**src/rtl/sdram_port_arbiter_if.sv**
```systemverilog
// Avalon-MM style command/response bundle shared by the display port, the draw
// port and the downstream SDRAM master of sdram_port_arbiter.
interface sdram_port_arbiter_if #(
  parameter int ADDR_W = 24,
  parameter int DATA_W = 16
);
  logic [ADDR_W-1:0]   address;
  logic                read;
  logic                write;
  logic [DATA_W-1:0]   writedata;
  logic [DATA_W/8-1:0] byteenable;
  logic                waitrequest;
  logic [DATA_W-1:0]   readdata;
  logic                readdatavalid;

  // master issues commands; slave answers with waitrequest and read returns
  modport master (
    output address, read, write, writedata, byteenable,
    input  waitrequest, readdata, readdatavalid
  );
  modport slave (
    input  address, read, write, writedata, byteenable,
    output waitrequest, readdata, readdatavalid
  );
endinterface

```
**src/rtl/sdram_port_arbiter.sv**
```systemverilog
// Two-port arbiter in front of the SDRAM controller: display reads win by
// default, draw reads/writes win after STARVE_LIMIT lost captures.
module sdram_port_arbiter #(
  parameter int ADDR_W       = 24,
  parameter int DATA_W       = 16,
  parameter int MAX_PENDING  = 8,
  parameter int STARVE_LIMIT = 16
) (
  input  logic                 clk_clk,
  input  logic                 reset_reset_n,
  sdram_port_arbiter_if.slave  disp,
  sdram_port_arbiter_if.slave  draw,
  sdram_port_arbiter_if.master m,
  output logic                 rd_underflow
);
  localparam int BE_W  = DATA_W / 8;
  localparam int PTR_W = $clog2(MAX_PENDING);
  localparam int CNT_W = PTR_W + 1;
  localparam int SC_W  = $clog2(STARVE_LIMIT + 1);
  localparam logic TAG_DISP = 1'b0;
  localparam logic TAG_DRAW = 1'b1;

  typedef enum logic [1:0] {CR_EMPTY, CR_READ, CR_WRITE} cr_state_t;

  cr_state_t         r_cr_state, w_cr_next;
  logic              r_cr_tag;
  logic [ADDR_W-1:0] r_m_address;
  logic [DATA_W-1:0] r_m_writedata;
  logic [BE_W-1:0]   r_m_byteenable;
  logic              r_ready;
  logic [SC_W-1:0]   r_starve_cnt;
  logic              r_tag_mem [MAX_PENDING];
  logic [PTR_W-1:0]  r_wr_ptr, r_rd_ptr;
  logic [CNT_W-1:0]  r_fifo_cnt;
  logic              r_disp_rdv, r_draw_rdv, r_underflow;
  logic [DATA_W-1:0] r_rdata;

  logic             w_cr_free, w_rd_ok, w_disp_can, w_draw_req, w_draw_can;
  logic             w_force, w_grant_ok, w_draw_win, w_disp_win;
  logic             w_push, w_pop, w_fifo_empty, w_pop_tag;
  logic [CNT_W-1:0] w_outstanding;
  logic             w_unused;

  // Handshake: a requester holds its command until it sees waitrequest=0 in a
  // cycle; that cycle is the capture and the command is in CR after the edge.
  // Downstream, CR is presented until m.waitrequest=0, and the same cycle may
  // refill CR with the next winner.
  always_comb begin
    w_cr_free     = (r_cr_state == CR_EMPTY) || !m.waitrequest;
    // reads sitting in CR count as outstanding so the gate never over-issues
    w_outstanding = r_fifo_cnt + CNT_W'(r_cr_state == CR_READ);
    w_rd_ok       = (w_outstanding != CNT_W'(MAX_PENDING));
    w_disp_can    = disp.read && w_rd_ok;
    w_draw_req    = draw.read || draw.write;
    w_draw_can    = w_draw_req && (draw.write || w_rd_ok);
    w_force       = (r_starve_cnt == SC_W'(STARVE_LIMIT));
    w_grant_ok    = r_ready && w_cr_free;
    w_draw_win    = w_grant_ok && w_draw_can && (w_force || !w_disp_can);
    w_disp_win    = w_grant_ok && w_disp_can && !w_draw_win;

    w_cr_next = r_cr_state;
    if (w_cr_free) begin
      if (w_draw_win)      w_cr_next = draw.write ? CR_WRITE : CR_READ;
      else if (w_disp_win) w_cr_next = CR_READ;
      else                 w_cr_next = CR_EMPTY;
    end

    w_push       = (r_cr_state == CR_READ) && !m.waitrequest;
    w_fifo_empty = (r_fifo_cnt == '0);
    w_pop        = m.readdatavalid && !w_fifo_empty;
    w_pop_tag    = r_tag_mem[r_rd_ptr];
  end

  always_ff @(posedge clk_clk or negedge reset_reset_n) begin
    if (!reset_reset_n) r_cr_state <= CR_EMPTY;
    else                r_cr_state <= w_cr_next;
  end

  always_ff @(posedge clk_clk or negedge reset_reset_n) begin
    if (!reset_reset_n) begin
      r_cr_tag       <= TAG_DISP;
      r_m_address    <= '0;
      r_m_writedata  <= '0;
      r_m_byteenable <= '0;
    end else if (w_draw_win) begin
      r_cr_tag    <= TAG_DRAW;
      r_m_address <= draw.address;
      if (draw.write) begin
        r_m_writedata  <= draw.writedata;
        r_m_byteenable <= draw.byteenable;
      end
    end else if (w_disp_win) begin
      r_cr_tag    <= TAG_DISP;
      r_m_address <= disp.address;
    end
  end

  // r_ready keeps both waitrequests high until the first edge after reset
  always_ff @(posedge clk_clk or negedge reset_reset_n) begin
    if (!reset_reset_n) begin
      r_ready      <= 1'b0;
      r_starve_cnt <= '0;
    end else begin
      r_ready <= 1'b1;
      if (w_draw_req && !w_draw_win) begin
        if (!w_force) r_starve_cnt <= r_starve_cnt + SC_W'(1);
      end else begin
        r_starve_cnt <= '0;
      end
    end
  end

  always_ff @(posedge clk_clk or negedge reset_reset_n) begin
    if (!reset_reset_n) begin
      r_wr_ptr   <= '0;
      r_rd_ptr   <= '0;
      r_fifo_cnt <= '0;
    end else begin
      if (w_push) r_wr_ptr <= r_wr_ptr + PTR_W'(1);
      if (w_pop)  r_rd_ptr <= r_rd_ptr + PTR_W'(1);
      r_fifo_cnt <= r_fifo_cnt + CNT_W'(w_push) - CNT_W'(w_pop);
    end
  end

  always_ff @(posedge clk_clk) begin
    if (w_push) r_tag_mem[r_wr_ptr] <= r_cr_tag;
  end

  always_ff @(posedge clk_clk or negedge reset_reset_n) begin
    if (!reset_reset_n) begin
      r_disp_rdv  <= 1'b0;
      r_draw_rdv  <= 1'b0;
      r_rdata     <= '0;
      r_underflow <= 1'b0;
    end else begin
      r_disp_rdv <= w_pop && (w_pop_tag == TAG_DISP);
      r_draw_rdv <= w_pop && (w_pop_tag == TAG_DRAW);
      if (w_pop) r_rdata <= m.readdata;
      if (m.readdatavalid && w_fifo_empty) r_underflow <= 1'b1;
    end
  end

  assign m.address    = r_m_address;
  assign m.read       = (r_cr_state == CR_READ);
  assign m.write      = (r_cr_state == CR_WRITE);
  assign m.writedata  = r_m_writedata;
  assign m.byteenable = r_m_byteenable;

  assign disp.waitrequest   = !w_disp_win;
  assign disp.readdata      = r_rdata;
  assign disp.readdatavalid = r_disp_rdv;
  assign draw.waitrequest   = !w_draw_win;
  assign draw.readdata      = r_rdata;
  assign draw.readdatavalid = r_draw_rdv;
  assign rd_underflow       = r_underflow;

  // the display port is read-only; its write-side bundle signals are ignored
  assign w_unused = &{1'b0, disp.write, disp.writedata, disp.byteenable};
endmodule

```
**src/flat_wrapper.sv**
```systemverilog
// flat-port wrapper written by rule: the top's interface ports become plain ports
module sdram_port_arbiter_flat 
#(
  parameter int ADDR_W       = 24,
  parameter int DATA_W       = 16,
  parameter int MAX_PENDING  = 8,
  parameter int STARVE_LIMIT = 16
)
  (clk_clk, reset_reset_n, rd_underflow, disp_address, disp_read, disp_write, disp_writedata, disp_byteenable, disp_waitrequest, disp_readdata, disp_readdatavalid, draw_address, draw_read, draw_write, draw_writedata, draw_byteenable, draw_waitrequest, draw_readdata, draw_readdatavalid, m_address, m_read, m_write, m_writedata, m_byteenable, m_waitrequest, m_readdata, m_readdatavalid);
  sdram_port_arbiter_if #(.ADDR_W(ADDR_W), .DATA_W(DATA_W)) disp_i ();
  sdram_port_arbiter_if #(.ADDR_W(ADDR_W), .DATA_W(DATA_W)) draw_i ();
  sdram_port_arbiter_if #(.ADDR_W(ADDR_W), .DATA_W(DATA_W)) m_i ();
  input  logic clk_clk;
  input  logic reset_reset_n;
  output logic rd_underflow;
  input wire logic [$bits(disp_i.address)-1:0] disp_address;
  input wire logic [$bits(disp_i.read)-1:0] disp_read;
  input wire logic [$bits(disp_i.write)-1:0] disp_write;
  input wire logic [$bits(disp_i.writedata)-1:0] disp_writedata;
  input wire logic [$bits(disp_i.byteenable)-1:0] disp_byteenable;
  output wire logic [$bits(disp_i.waitrequest)-1:0] disp_waitrequest;
  output wire logic [$bits(disp_i.readdata)-1:0] disp_readdata;
  output wire logic [$bits(disp_i.readdatavalid)-1:0] disp_readdatavalid;
  input wire logic [$bits(draw_i.address)-1:0] draw_address;
  input wire logic [$bits(draw_i.read)-1:0] draw_read;
  input wire logic [$bits(draw_i.write)-1:0] draw_write;
  input wire logic [$bits(draw_i.writedata)-1:0] draw_writedata;
  input wire logic [$bits(draw_i.byteenable)-1:0] draw_byteenable;
  output wire logic [$bits(draw_i.waitrequest)-1:0] draw_waitrequest;
  output wire logic [$bits(draw_i.readdata)-1:0] draw_readdata;
  output wire logic [$bits(draw_i.readdatavalid)-1:0] draw_readdatavalid;
  output wire logic [$bits(m_i.address)-1:0] m_address;
  output wire logic [$bits(m_i.read)-1:0] m_read;
  output wire logic [$bits(m_i.write)-1:0] m_write;
  output wire logic [$bits(m_i.writedata)-1:0] m_writedata;
  output wire logic [$bits(m_i.byteenable)-1:0] m_byteenable;
  input wire logic [$bits(m_i.waitrequest)-1:0] m_waitrequest;
  input wire logic [$bits(m_i.readdata)-1:0] m_readdata;
  input wire logic [$bits(m_i.readdatavalid)-1:0] m_readdatavalid;
  assign disp_i.address = disp_address;
  assign disp_i.read = disp_read;
  assign disp_i.write = disp_write;
  assign disp_i.writedata = disp_writedata;
  assign disp_i.byteenable = disp_byteenable;
  assign disp_waitrequest = disp_i.waitrequest;
  assign disp_readdata = disp_i.readdata;
  assign disp_readdatavalid = disp_i.readdatavalid;
  assign draw_i.address = draw_address;
  assign draw_i.read = draw_read;
  assign draw_i.write = draw_write;
  assign draw_i.writedata = draw_writedata;
  assign draw_i.byteenable = draw_byteenable;
  assign draw_waitrequest = draw_i.waitrequest;
  assign draw_readdata = draw_i.readdata;
  assign draw_readdatavalid = draw_i.readdatavalid;
  assign m_address = m_i.address;
  assign m_read = m_i.read;
  assign m_write = m_i.write;
  assign m_writedata = m_i.writedata;
  assign m_byteenable = m_i.byteenable;
  assign m_i.waitrequest = m_waitrequest;
  assign m_i.readdata = m_readdata;
  assign m_i.readdatavalid = m_readdatavalid;
  sdram_port_arbiter #(.ADDR_W(ADDR_W), .DATA_W(DATA_W), .MAX_PENDING(MAX_PENDING), .STARVE_LIMIT(STARVE_LIMIT)) u_core (.clk_clk(clk_clk), .reset_reset_n(reset_reset_n), .disp(disp_i), .draw(draw_i), .m(m_i), .rd_underflow(rd_underflow));
endmodule
```
**config.mk**
```make
export PLATFORM = ihp-sg13g2
export DESIGN_NAME = sdram_port_arbiter_flat
export DESIGN_NICKNAME = d
export VERILOG_FILES = /design/src/rtl/sdram_port_arbiter_if.sv /design/src/rtl/sdram_port_arbiter.sv /design/src/flat_wrapper.sv
export SDC_FILE = /design/constraint.sdc
export NUM_CORES = 1
export LEC_CHECK = 0
export BUFFER_PORTS_ARGS = -buffer_cell sg13g2_buf_2
export CAP_MARGIN = 40
export CORE_MARGIN = 20
export CORE_UTILIZATION = 49
export DETAILED_ROUTE_END_ITERATION = 7
export PLACE_DENSITY = 0.89
export SKIP_CTS_REPAIR_TIMING = 1
export SLEW_MARGIN = 30
export SYNTH_ARGS = -nofsm -noshare
export SYNTH_HDL_FRONTEND = slang
export SYNTH_SLANG_ARGS = --single-unit
```
**constraint.sdc**
```tcl
create_clock -name clk_clk -period 1.4 [get_ports clk_clk]
set_input_delay 0.28 -clock clk_clk [delete_from_list [all_inputs] [get_ports clk_clk]]
set_output_delay 0.28 -clock clk_clk [all_outputs]
set_load 0.02 [all_outputs]
```
# Word-level counts from Yosys, hierarchy flattened
# Memory sizes are Yosys's and may differ from the RTL's.
# Index checks and enable logic that the tools add are counted.
# Widths: inputs -> output; s select.
[totals]
out_inout_bits = 81
ff_bits = 80
word_cells = 64
input_bits = 108
mem_bits_rw = 8
mem_count = 1
[op_classes]
add_sub_neg = 6
n_eq_ne = 5
n_reduce_logical = 26
mux = 11
bitwise_logic = 1
[mem_list]
columns = ["memory", "depth", "word_bits", "rd", "rd_clocked_by_memory_dff", "write_ports", "line_no", "rtl"]
rows = [
  ["u_core.r_tag_mem", 8, 1, 1, 0, 1, "sdram_port_arbiter.sv:32", "logic r_tag_mem [MAX_PENDING];"],
]
[ops]
columns = ["cell", "count"]
rows = [
  ["$mux 24", 2],
  ["$logic_and 1x1->1", 13],
  ["$mux 5", 2],
  ["$add 4x1->4", 2],
  ["$add 3x1->3 const B", 2],
  ["$add 5x1->5 const B", 1],
  ["$eq 5x5->1 const B", 1],
  ["$logic_not 1->1", 5],
  ["$mux 1", 5],
  ["$logic_not 4->1", 1],
  ["$logic_or 1x1->1", 4],
  ["$mux 2", 2],
  ["$ne 4x4->1 const B", 1],
  ["$sub 4x1->4", 1],
  ["$eq 2x1->1 const B", 1],
  ["$eq 2x2->1 const B", 1],
  ["$logic_not 2->1", 1],
  ["$ne 2x2->1 const B", 1],
  ["$reduce_and 2->1", 1],
  ["$reduce_bool 2->1", 1],
  ["$not 1->1", 1],
]

# Logic depth before layout (Yosys ltp)
# Gate-level depths: netlist of the first run.
[depth]
depth_word = 11
ltp_mapped = 9
mapped_depth_nobuf = 6

# Least setup slack after synthesis of the first run
# No wires, ideal clock.
[synth_timing]
kind = "register -> output"
startpoint = "register u_core.r_cr_state[1]"
endpoint = "output port draw_waitrequest"
path_slack_ps = 1
required_ps = 1120
n_path_buf = 2
path_stages_with_launch = 8
t_arrival_ps = 1119
path_cell_list = "dfrbpq_1 > nand2b_2 > inv_1 > nand3_1 > nand4_1 > buf_8 > buf_1 > nand3_1"
[synth_between]
elab_chain_cells = 8
word_cells_on_any_way = 14
cone_classes = "1 x add/sub; 2 x eq/ne; 11 x reduce/logical"
[synth_lines]
columns = ["element", "line_no", "rtl"]
rows = [
  ["from (decl)", "sdram_port_arbiter.sv:25", "cr_state_t r_cr_state, w_cr_next;"],
  ["from (signal assigned)", "sdram_port_arbiter.sv:76", "else r_cr_state <= w_cr_next;"],
  ["$eq 2x1->1 (*)", "n/a", ""],
  ["named net m_read", "flat_wrapper.sv:33", "output wire logic [$bits(m_i.read)-1:0] m_read;"],
  ["$add 4x1->4 (*)", "sdram_port_arbiter.sv:51", "w_outstanding = r_fifo_cnt + CNT_W'(r_cr_state == CR_READ);"],
  ["$ne 4x4->1 (*)", "sdram_port_arbiter.sv:52", "w_rd_ok = (w_outstanding != CNT_W'(MAX_PENDING));"],
  ["$logic_or 1x1->1 / $logic_and 1x1->1 (equally long branches)", "sdram_port_arbiter.sv:55, sdram_port_arbiter.sv:53", ""],
  ["$logic_and 1x1->1 / $logic_not 1->1 (equally long branches)", "sdram_port_arbiter.sv:55, sdram_port_arbiter.sv:58", ""],
  ["$logic_and 1x1->1 / $logic_or 1x1->1 (equally long branches)", "sdram_port_arbiter.sv:58", "w_draw_win = w_grant_ok && w_draw_can && (w_force || !w_disp_can);"],
  ["$logic_and 1x1->1 (*)", "sdram_port_arbiter.sv:58", ""],
  ["$logic_not 1->1 (*)", "sdram_port_arbiter.sv:152", "assign draw.waitrequest = !w_draw_win;"],
  ["to (decl)", "flat_wrapper.sv:29", "output wire logic [$bits(draw_i.waitrequest)-1:0] draw_waitrequest;"],
]
# The timed path passes the listed nets; every way through them passes the cells marked *.

# Final worst setup path of the first run
[layout_timing]
startpoint = "register u_core.r_fifo_cnt[1]"
endpoint = "output port draw_waitrequest"
[layout_between]
elab_chain_cells = 7
word_cells_on_any_way = 10
cone_classes = "1 x add/sub; 1 x eq/ne; 8 x reduce/logical"
[layout_lines]
columns = ["element", "line_no", "rtl"]
rows = [
  ["from (decl)", "sdram_port_arbiter.sv:34", "logic [CNT_W-1:0] r_fifo_cnt;"],
  ["from (signal assigned)", "sdram_port_arbiter.sv:121", "r_fifo_cnt <= r_fifo_cnt + CNT_W'(w_push) - CNT_W'(w_pop);"],
  ["$add 4x1->4 (*)", "sdram_port_arbiter.sv:51", ""],
  ["$ne 4x4->1 (*)", "sdram_port_arbiter.sv:52", ""],
  ["$logic_or 1x1->1 / $logic_and 1x1->1 (equally long branches)", "sdram_port_arbiter.sv:55, sdram_port_arbiter.sv:53", ""],
  ["$logic_and 1x1->1 / $logic_not 1->1 (equally long branches)", "sdram_port_arbiter.sv:55, sdram_port_arbiter.sv:58", ""],
  ["$logic_and 1x1->1 / $logic_or 1x1->1 (equally long branches)", "sdram_port_arbiter.sv:58", ""],
  ["$logic_and 1x1->1 (*)", "sdram_port_arbiter.sv:58", ""],
  ["$logic_not 1->1 (*)", "sdram_port_arbiter.sv:152", ""],
]
# Every way passes the cells marked *; elsewhere a longest branch is shown, timed or not.

==> results of run 1 <==
## through the flow
step | area, sq um | worst slack [ns] | hold WS, ns | TNS, ns
3_3_place_gp | 9140 | 0.00941 | 0.272 | 0
2_1_floorplan | 7550 | 0.00121 | 0.268 | 0
3_5_place_dp | 9140 | -0.0115 | 0.276 | -0.0305
6_report | 9860 | -0.166 | 0.128 | -0.289
4_1_cts | 9580 | -0.318 | 0.115 | -0.665
5_1_grt | 9860 | -0.252 | 0.0983 | -0.631
## kinds of logic (layout without fill, tap and decap cells)
family,count (synthesis),after routing,synth area share
XOR/XNOR,11,11,0.0213
buffers and inverters,46,277,0.0564
AND/OR/NAND/NOR,161,161,0.205
other,1,9,0.000969
AO/OA/AOI/OAI,19,19,0.0266
multiplexers,45,45,0.114
flip-flops,88,88,0.576
## how the worst min path moves through the flow
stage,start,end,slack (ns)
6_report,draw_address[22],u_core.m.address[22]$_DFFE_PN0P_,0.13
5_1_grt,draw_writedata[12],u_core.m.writedata[12]$_DFFE_PN0P_,0.1
4_1_cts,draw_writedata[12],u_core.m.writedata[12]$_DFFE_PN0P_,0.12
3_5_place_dp,u_core.rd_underflow$_DFFE_PN0P_,u_core.rd_underflow$_DFFE_PN0P_,0.28
3_3_place_gp,u_core.rd_underflow$_DFFE_PN0P_,u_core.rd_underflow$_DFFE_PN0P_,0.27
2_1_floorplan,u_core.r_rd_ptr[2]$_DFFE_PN0P_,u_core.r_rd_ptr[2]$_DFFE_PN0P_,0.27
## area by class of cell
cell class	count	area, sq um
timing repair buffer	248	2260
sequential	88	4320
tie	9	65.3
inverter	4	23.6
multi-input combinational	236	2750
fill	628	4600
clock buffer	17	392
clock inverter	8	43.5
## cells in the final DEF, fill, tap and decap left out, drive strengths merged, types with 2 or more instances in the layout
cell type | Yosys | final
nand3b | 3 | 3
o21ai | 7 | 7
dfrbpq | 88 | 88
nand2b | 7 | 7
a21o | 3 | 3
nand3 | 80 | 80
nand4 | 28 | 28
nor3 | 7 | 7
a221oi | 3 | 3
nor2b | 6 | 6
nand2 | 8 | 8
inv | 4 | 12
xnor2 | 6 | 6
mux2 | 43 | 43
tiehi | 1 | 9
xor2 | 5 | 5
buf | 42 | 265
nor4 | 3 | 3
and2 | 4 | 4
a21oi | 6 | 6
mux4 | 2 | 2
or2 | 3 | 3
nor2 | 8 | 8
## where the power goes
group / switching, mW / internal, mW
logic: 1.16 / 1.10
registers: 0.380 / 4.44
clock network: 0.624 / 0.879
## worst reg2reg max path: cells and delay by family (launching register included)
family	cells	stage delay, ns
buffers and inverters	5	0.43
DFF	1	0.20
and+or+nand+nor	5	0.61
## sequential cells by signal, indices dropped and copies added, names as in the netlist, 3 cells and up
| name | cells |
|---|---|
| u_core.r_wr_ptr | 3 |
| u_core.r_starve_cnt | 5 |
| u_core.m.address | 24 |
| u_core.r_fifo_cnt | 4 |
| u_core.m.writedata | 16 |
| u_core.disp.readdata | 16 |
| u_core.r_tag_mem | 8 |
| u_core.r_rd_ptr | 3 |
## metal layers
layer / wire, um / GRT usage / part of all wire
Metal4: 477 / 0 / 0.026
Metal3: 9380 / 0.160 / 0.52
Metal5: 10 / 0 / 0.00055
Metal2: 8330 / 0.196 / 0.46
==> impl_metrics.csv, run 1 <==
group,metric,value,unit
status,outcome,"complete, but fails checks",
status,violations,"fanout limit, setup timing",
timing,finClkSkew,0.00379,ns
final_layout,final_cells,610,
final_layout,drive_gt1_frac,0.361,
timing,worst_slack,-0.166,ns
timing,worst_pin_slew,0.368,ns
final_layout,fin_util,0.682,
grt,gr-total-overflow,0,
cts,cts_buffers,17,
timing,slew_viol_final,0,
timing,relSlewSlack,0.853,
cts,clock_latency,0.34,ns
grt,grt_use_total,0.0880,
setup_path,crit_end,"draw_waitrequest",
floorplanning,tapcell.inserted,0,
cts,htree_levels,4,
floorplanning,start_util,0.518,
setup_path,crit_type,"reg2out",
grt,grt_max_degree,17,
synthesis,ys.flop_type,"dfrbpq_1",
synthesis,syn_inst,371,
synthesis,ys.warnings.count,1,
placed_design,dp_hpwl,14.5,mm
routing,viasPerCell,6.10,
synthesis,synth_area_leaders,"dfrbpq_1 (58%), mux2_1 (10%), nand3_1 (9.7%)",
final_layout,area_growth_syn_to_layout,31.6,%
timing,hold_viol,0,
hold_path,whs_path_depth,3,
setup_path,cp_cell_sequence,"nor3_2 > nand3_1 > nand4_1 > buf_2 > nand3_1 > buf_2",
timing,period_needed,1.57,ns
power_and_ir_drop,power_density,871,nW/um^2
cts,clk_pin_slew,0.03,ns
cts,cts_buffer_depth,2,
timing,drv_fanout,1,
setup_path,startpoint_type,"flop",
synthesis,synth.avg_cell_area,20.2,sq um
power_and_ir_drop,leakage,369,nW
synthesis,synth_seq_area_share,0.576,
routing,drt-total-wl,18.2,mm
placed_design,port_buffers,169,
floorplanning,design.die.area,26800,sq um
floorplanning,coreArea,14500,sq um
timing,setup_viol,2,
floorplanning,die_h,164,um
cts,cts_sinks,88,
setup_path,critPathMaxStageDelay,0.20,ns
synthesis,synth_top_area_share,0.576,
cts,cts_root_buf,"buf_4",
synthesis,yosys-top-cells-count,"dfrbpq_1 (88), nand3_1 (80), mux2_1 (43)",
setup_path,critPathBufInv,2,
grt,grt_pass1_wl,26.3,mm
setup_path,cp_top_family,"simple AND/OR/NAND/NOR gates",
final_layout,antenna_cells,0,
synthesis,yosysUniqueCellTypes,33,
flow_run,maxCapViolCount,0,
timing,fmax,0.639,GHz
synthesis,synth_top_area_cell,"dfrbpq_1",
timing,rsz0062_at_grt,"yes",
setup_path,worstReg2RegEnd,"u_core.m.address[23]$_DFFE_PN0P_",
routing,drc_errors,0,
setup_path,r2r_cells,10,
placed_design,place_inst,560,
setup_path,cp.required,1.12,ns
power_and_ir_drop,vdd.ir_drop.worst,19.4,mV
setup_path,rrSetupSlack,0.05,ns
placed_design,gp_congestion,0.625,
grt,grt_pass1_vias,3835,
final_layout,finalNetCount,712,
setup_path,crit_slowest_cell,"dfrbpq_2",
synthesis,syn-cell-area,7490,sq um
floorplanning,fp-row-count,31,
routing,avgRoutedWirePerCell,29.8,um
floorplanning,fp.dieW,164,um
routing,vias,3722,
grt,antenna_found_initial,0,
routing,dr.pass1.iters,4,
setup_path,worst_r2r_startpoint,"u_core.r_cr_state[1]$_DFFE_PN0P_",
setup_path,startpoint,"u_core.r_fifo_cnt[1]$_DFF_PN0_",
setup_path,worstPathArrival,1.29,ns
cts,cts_tree,"done",
synthesis,synth.most_common_cell,"dfrbpq_1",
routing,final_antenna_net_count,0,
setup_path,end_kind,"output pin",
timing,period_share,1.12,
hold_path,hp-class,"in2reg",
synthesis,synth-seq-cells,88,
floorplanning,io_pins,189,
setup_path,cp_max_fo,5,
power_and_ir_drop,finalPower,8.59,mW
routing,drt_first_iter_violations,191,
setup_path,path_depth,6,
Note: power is estimated with default switching activity, not from simulation.
==> inputs of run 2 (changes only) <==
--- a/config.mk
+++ b/config.mk
@@ -5,12 +5,13 @@
 export SDC_FILE = /design/constraint.sdc
 export NUM_CORES = 1
 export LEC_CHECK = 0
-export BUFFER_PORTS_ARGS = -buffer_cell sg13g2_buf_2
 export CAP_MARGIN = 40
 export CORE_MARGIN = 20
-export CORE_UTILIZATION = 49
+export CORE_UTILIZATION = 55
 export DETAILED_ROUTE_END_ITERATION = 7
-export PLACE_DENSITY = 0.89
+export DONT_BUFFER_PORTS = 1
+export PLACE_DENSITY = 0.82
+export SETUP_SLACK_MARGIN = 0.4
 export SKIP_CTS_REPAIR_TIMING = 1
 export SLEW_MARGIN = 30
 export SYNTH_ARGS = -nofsm -noshare
==> run 2 against run 1 <==
Net effect: the flow still finishes with violations (fanout limit, setup timing); setup slack better by 0.022 ns; routed wire length is 11% lower; design area fell by 12%; sequential power rose by 10%; largest cell class unchanged; highest routed layer is now Metal4.
==> impl_metrics.csv, run 2 (synthesized netlist as in run 1, its figures left out) <==
group,metric,value,unit
timing,finClkSkew,0.00564,ns
floorplanning,fp.dieW,157,um
setup_path,cp_max_fo,5,
floorplanning,design.die.area,24600,sq um
floorplanning,start_util,0.569,
placed_design,dp_hpwl,12.1,mm
status,outcome,"complete, but fails checks",
setup_path,worstPathArrival,1.26,ns
timing,fin_hold_ws,0.0516,ns
final_layout,largest_reg_flops,24,
routing,drt_first_iter_violations,248,
timing,period_needed,1.54,ns
power_and_ir_drop,power_density,938,nW/um^2
routing,drt-metal2-wl,9.31,mm
setup_path,crit_type,"reg2out",
routing,wl_metal4,799,um
grt,grt_pass1_wl,22.6,mm
placed_design,port_buffers,0,
timing,period_share,1.10,
cts,htree_levels,4,
grt,grt_max_degree,81,
routing,vias,3206,
grt,antenna_found_initial,0,
power_and_ir_drop,leakage,349,nW
flow_run,maxCapViolCount,0,
timing,fmax,0.648,GHz
grt,grt_pass1_vias,3059,
routing,final_antenna_net_count,0,
final_layout,finalNetCount,545,
floorplanning,coreArea,13200,sq um
timing,tns,-1.61,ns
setup_path,startpoint_type,"flop",
setup_path,end_kind,"output pin",
final_layout,area_growth_syn_to_layout,16.1,%
final_layout,fin_util,0.660,
timing,drv_fanout,1,
hold_path,hp-class,"in2async",
floorplanning,tapcell.inserted,0,
power_and_ir_drop,finalPower,8.16,mW
floorplanning,io_pins,189,
cts,cts_sinks,88,
routing,wl_metal3,6.15,mm
placed_design,place_worst_setup_slack,-0.0217,ns
routing,dr.pass1.iters,4,
timing,worst_pin_slew,0.243,ns
cts,clock_latency,0.33,ns
timing,worst_slack,-0.144,ns
cts,cts_tree,"done",
setup_path,cp.required,1.12,ns
routing,drt-total-wl,16.3,mm
timing,hold_viol,0,
status,violations,"fanout limit, setup timing",
cts,cts_root_buf,"buf_4",
cts,clk_pin_slew,0.03,ns
final_layout,layout_common_cells,"dfrbpq_1 (82), nand3_1 (80), buf_1 (56), mux2_1 (43), buf_8 (30)",
final_layout,antenna_cells,0,
floorplanning,die_h,157,um
cts,cts_buffers,17,
timing,setup_viol,23,
grt,grt_use_total,0.0828,
floorplanning,fp-row-count,30,
timing,rsz0062_at_grt,"yes",
routing,viasPerCell,7.12,
routing,avgRoutedWirePerCell,36.1,um
placed_design,gp_congestion,0.500,
final_layout,drive_gt1_frac,0.169,
cts,cts_buffer_depth,2,
timing,slew_viol_final,0,
power_and_ir_drop,vdd.ir_drop.worst,11.0,mV
grt,gr-total-overflow,0,
timing,relSlewSlack,0.903,
final_layout,layout_commonest_cell,"dfrbpq_1",
routing,drc_errors,0,
==> run 2: cell types whose count changed in the layout (fill, tap and decap cells not counted), sizes merged <==
cell / before / now
buf: 265 / 105
==> run 2: report_power, final <==
| group | internal, mW | switching [mW] |
|---|---|---|
| Combinational | 0.767 | 0.489 |
| Sequential | 4.44 | 0.882 |
| Clock | 0.934 | 0.648 |
==> run 2: critical path: stages, from the launching register on <==
cell      delay [ns]
dfrbpq_2        0.20
nand2b_2        0.15
nand3_1         0.09
nand4_1         0.19
buf_2           0.15
nand3_1         0.05
buf_4           0.11
==> run 2: cell type report <==
class / count / area (sq um)
multi-input cells: 236 / 2840
tie cells: 9 / 65.3
clock inverters: 8 / 43.5
inverters: 4 / 27.2
clock buffers: 24 / 443
fillers: 580 / 4470
repair buffers: 81 / 954
flip-flops and latches: 88 / 4320
==> run 2: per-stage QoR <==
stage                     cell area (sq um)  cells
after floorplan                        7670    379
after global placement                 7580    386
after detailed placement               7590    387
after CTS                              8080    419
after global routing                   8700    450
final                                  8700    450
==> run 2: final timing paths <==
path	start	endpoint	slack, ns	cells after the start
worst max-delay path	u_core.r_cr_state[1]$_DFFE_PN0P_	draw_waitrequest	-0.14	6
min in group clk_clk	draw_address[12]	u_core.m.address[12]$_DFFE_PN0P_	0.07	2
max in group asynchronous	reset_reset_n	u_core.disp.readdatavalid$_DFF_PN0_	1.30	0
worst min-delay path	reset_reset_n	u_core.m.address[7]$_DFFE_PN0P_	0.05	0
worst max register to register	u_core.r_cr_state[1]$_DFFE_PN0P_	u_core.m.address[20]$_DFFE_PN0P_	-0.12	12
worst min register to register	u_core.r_rd_ptr[2]$_DFFE_PN0P_	u_core.r_rd_ptr[2]$_DFFE_PN0P_	0.30	1
==> run 2: per-layer routing <==
layer   vias to the layer above  part of all wire  track usage
Metal5                        -                 0            0
Metal4                        0             0.049      0.00284
Metal3                      135              0.38        0.112
Metal2                     1523              0.57        0.232
Metal1                     1548                 -            -
==> inputs of run 3 (changes only) <==
--- a/config.mk
+++ b/config.mk
@@ -10,10 +10,10 @@
 export CORE_UTILIZATION = 55
 export DETAILED_ROUTE_END_ITERATION = 7
 export DONT_BUFFER_PORTS = 1
-export PLACE_DENSITY = 0.82
+export PLACE_DENSITY = 0.83
 export SETUP_SLACK_MARGIN = 0.4
 export SKIP_CTS_REPAIR_TIMING = 1
-export SLEW_MARGIN = 30
+export SLEW_MARGIN = 20
 export SYNTH_ARGS = -nofsm -noshare
 export SYNTH_HDL_FRONTEND = slang
 export SYNTH_SLANG_ARGS = --single-unit
==> constraint.sdc (replaced) <==
create_clock -name clk_clk -period 1.6 [get_ports clk_clk]
set_input_delay 0.32 -clock clk_clk [delete_from_list [all_inputs] [get_ports clk_clk]]
set_output_delay 0.32 -clock clk_clk [all_outputs]
set_load 0.02 [all_outputs]
==> run 3 against run 2 <==
Net effect: the run still ends with fanout limit, setup timing unresolved; design area down 5.5%; count of clock-buffer cells in the layout down 7; highest routed layer unchanged; first-iteration DRC count down 44%; sequential share of layout area up 2.9 points; register-to-register slack better by 0.32 ns; sequential power down 13%.
==> impl_metrics.csv, run 3 (synthesized netlist as in run 1, its figures left out) <==
group,metric,value,unit
routing,drt_first_iter_violations,140,
grt,busiest_layer,"Metal2",
setup_path,startpoint_type,"flop",
setup_path,path_depth,7,
setup_path,rrSetupSlack,0.20,ns
grt,grt_util_metal3,0.124,
cts,cts_tree,"done",
floorplanning,io_pins,189,
grt,grt_use_metal2,0.201,
placed_design,dp_hpwl,11.4,mm
grt,grt_pass1_vias,2928,
floorplanning,fp-row-count,30,
floorplanning,design.die.area,24600,sq um
timing,finClkSkew,0.00335,ns
final_layout,ff_latch_area,4320,sq um
setup_path,cp_max_fo,5,
timing,relSlewSlack,0.896,
setup_path,crit_type,"reg2out",
final_layout,largest_reg_flops,24,
timing,fin_hold_ws,0.0888,ns
placed_design,dpl-instance-area,7460,sq um
final_layout,layout_commonest_cell,"dfrbpq_1",
power_and_ir_drop,p_clk_frac,0.192,
final_layout,drive_gt1_frac,0.132,
timing,hold_viol,0,
routing,drt-total-wl,15.1,mm
timing,slew_viol_final,0,
power_and_ir_drop,internal-power,5.22,mW
cts,cts_root_buf,"buf_4",
status,violations,"fanout limit, setup timing",
setup_path,worst_r2r_startpoint,"u_core.r_cr_state[1]$_DFFE_PN0P_",
floorplanning,tapcell.inserted,0,
timing,worst_pin_slew,0.262,ns
setup_path,critPathBufInv,3,
cts,cts_buffer_depth,2,
grt,grt_use_metal4,0.00322,
final_layout,finalNetCount,527,
placed_design,place_worst_setup_slack,0.0711,ns
setup_path,cp_cell_sequence,"nand2b_2 > inv_4 > nand3_1 > nand4_1 > buf_2 > nand3_1 > buf_4",
setup_path,cp.required,1.28,ns
cts,cts_sinks,88,
final_layout,multi_input_area,2790,sq um
setup_path,critPathMaxStageDelay,0.20,ns
setup_path,cp_top_family,"simple AND/OR/NAND/NOR gates",
cts,clk_pin_slew,0.03,ns
power_and_ir_drop,p_sw_frac,0.244,
setup_path,crit_slowest_cell,"dfrbpq_2",
timing,rsz0062_at_grt,"yes",
floorplanning,fp.dieW,157,um
grt,grt_pass1_wl,21.4,mm
floorplanning,die_h,157,um
final_layout,layout_common_cells,"dfrbpq_1 (83), nand3_1 (80), mux2_1 (43), buf_1 (42), nand4_1 (28)",
timing,period_share,1.01,
status,outcome,"complete, but fails checks",
timing,setup_viol,1,
timing,period_needed,1.61,ns
power_and_ir_drop,p_comb_frac,0.135,
final_layout,antenna_cells,0,
floorplanning,start_util,0.569,
power_and_ir_drop,pwr-share-seq,0.673,
power_and_ir_drop,leakage,369,nW
grt,grt_use_total,0.0797,
final_layout,stdcell_area,8220,sq um
routing,avgRoutedWirePerCell,35.6,um
power_and_ir_drop,vdd.ir_drop.worst,15.3,mV
timing,fmax,0.620,GHz
timing,worst_slack,-0.0135,ns
setup_path,end_kind,"output pin",
final_layout,fillers,612,
routing,final_antenna_net_count,0,
cts,clock_latency,0.33,ns
timing,drv_fanout,1,
cts,htree_levels,4,
placed_design,gp_congestion,0.594,
setup_path,worstPathArrival,1.29,ns
routing,vias,3090,
hold_path,hp-class,"in2async",
floorplanning,coreArea,13200,sq um
routing,drc_errors,0,
placed_design,port_buffers,0,
grt,antenna_found_initial,0,
power_and_ir_drop,power.switching,1.69,mW
power_and_ir_drop,finalPower,6.91,mW
final_layout,area_growth_syn_to_layout,9.71,%
power_and_ir_drop,power_density,841,nW/um^2
routing,dr.pass1.iters,4,
routing,viasPerCell,7.27,
flow_run,maxCapViolCount,0,
setup_path,r2r_cells,10,
setup_path,crit_top_cell,"nand3_1",
grt,grt_max_degree,81,
grt,gr-total-overflow,0,
cts,cts_buffers,17,
setup_path,worstReg2RegEnd,"u_core.m.address[13]$_DFFE_PN0P_",
## run 3: per-layer routing
| metal | wire length [um] | vias to the layer above | part of all wire |
|---|---|---|---|
| Metal1 | - | 1501 | - |
| Metal2 | 7650 | 1467 | 0.51 |
| Metal3 | 6750 | 122 | 0.45 |
| Metal4 | 717 | 0 | 0.047 |
| Metal5 | 0 | - | 0 |
## run 3: area by class of cell
type / count / share of cell area
multi-input cells: 236 / 0.339
clock inverters: 8 / 0.00530
repair buffers: 63 / 0.0707
inverters: 4 / 0.00331
flip-flops and latches: 88 / 0.526
tie cells: 9 / 0.00795
clock buffers: 17 / 0.0477
## run 3: worst max path at each step
stage                                                 from                            endpoint  slack [ns]
after floorplan           u_core.r_cr_state[1]$_DFFE_PN0P_  u_core.m.writedata[10]$_DFFE_PN0P_        0.35
after global placement    u_core.r_cr_state[0]$_DFFE_PN0P_    u_core.m.address[13]$_DFFE_PN0P_        0.14
final                     u_core.r_cr_state[1]$_DFFE_PN0P_                    draw_waitrequest       -0.01
after CTS                 u_core.r_cr_state[0]$_DFFE_PN0P_                    draw_waitrequest       -0.10
after detailed placement  u_core.r_cr_state[0]$_DFFE_PN0P_    u_core.m.address[13]$_DFFE_PN0P_        0.07
after global routing      u_core.r_cr_state[1]$_DFFE_PN0P_                    draw_waitrequest       -0.07
## run 3: through the flow
step	utilization	setup TNS (ns)	std cells
floorplan	-	0	379
global placement	0.566	0	373
detailed placement	0.566	0	373
CTS	0.599	-0.103	398
global route	0.624	-0.0758	425
finish	0.624	-0.0135	425
## run 3: power by group through the flow
stage                     logic [mW]  registers [mW]  clock network (mW)
final                          0.933            4.65                1.32
after global placement         0.848            4.67                   0
after detailed placement       0.881            4.69                   0
after global routing            1.02            4.73                1.43
after CTS                      0.891            4.66                1.35
after floorplan                0.987            4.40                   0
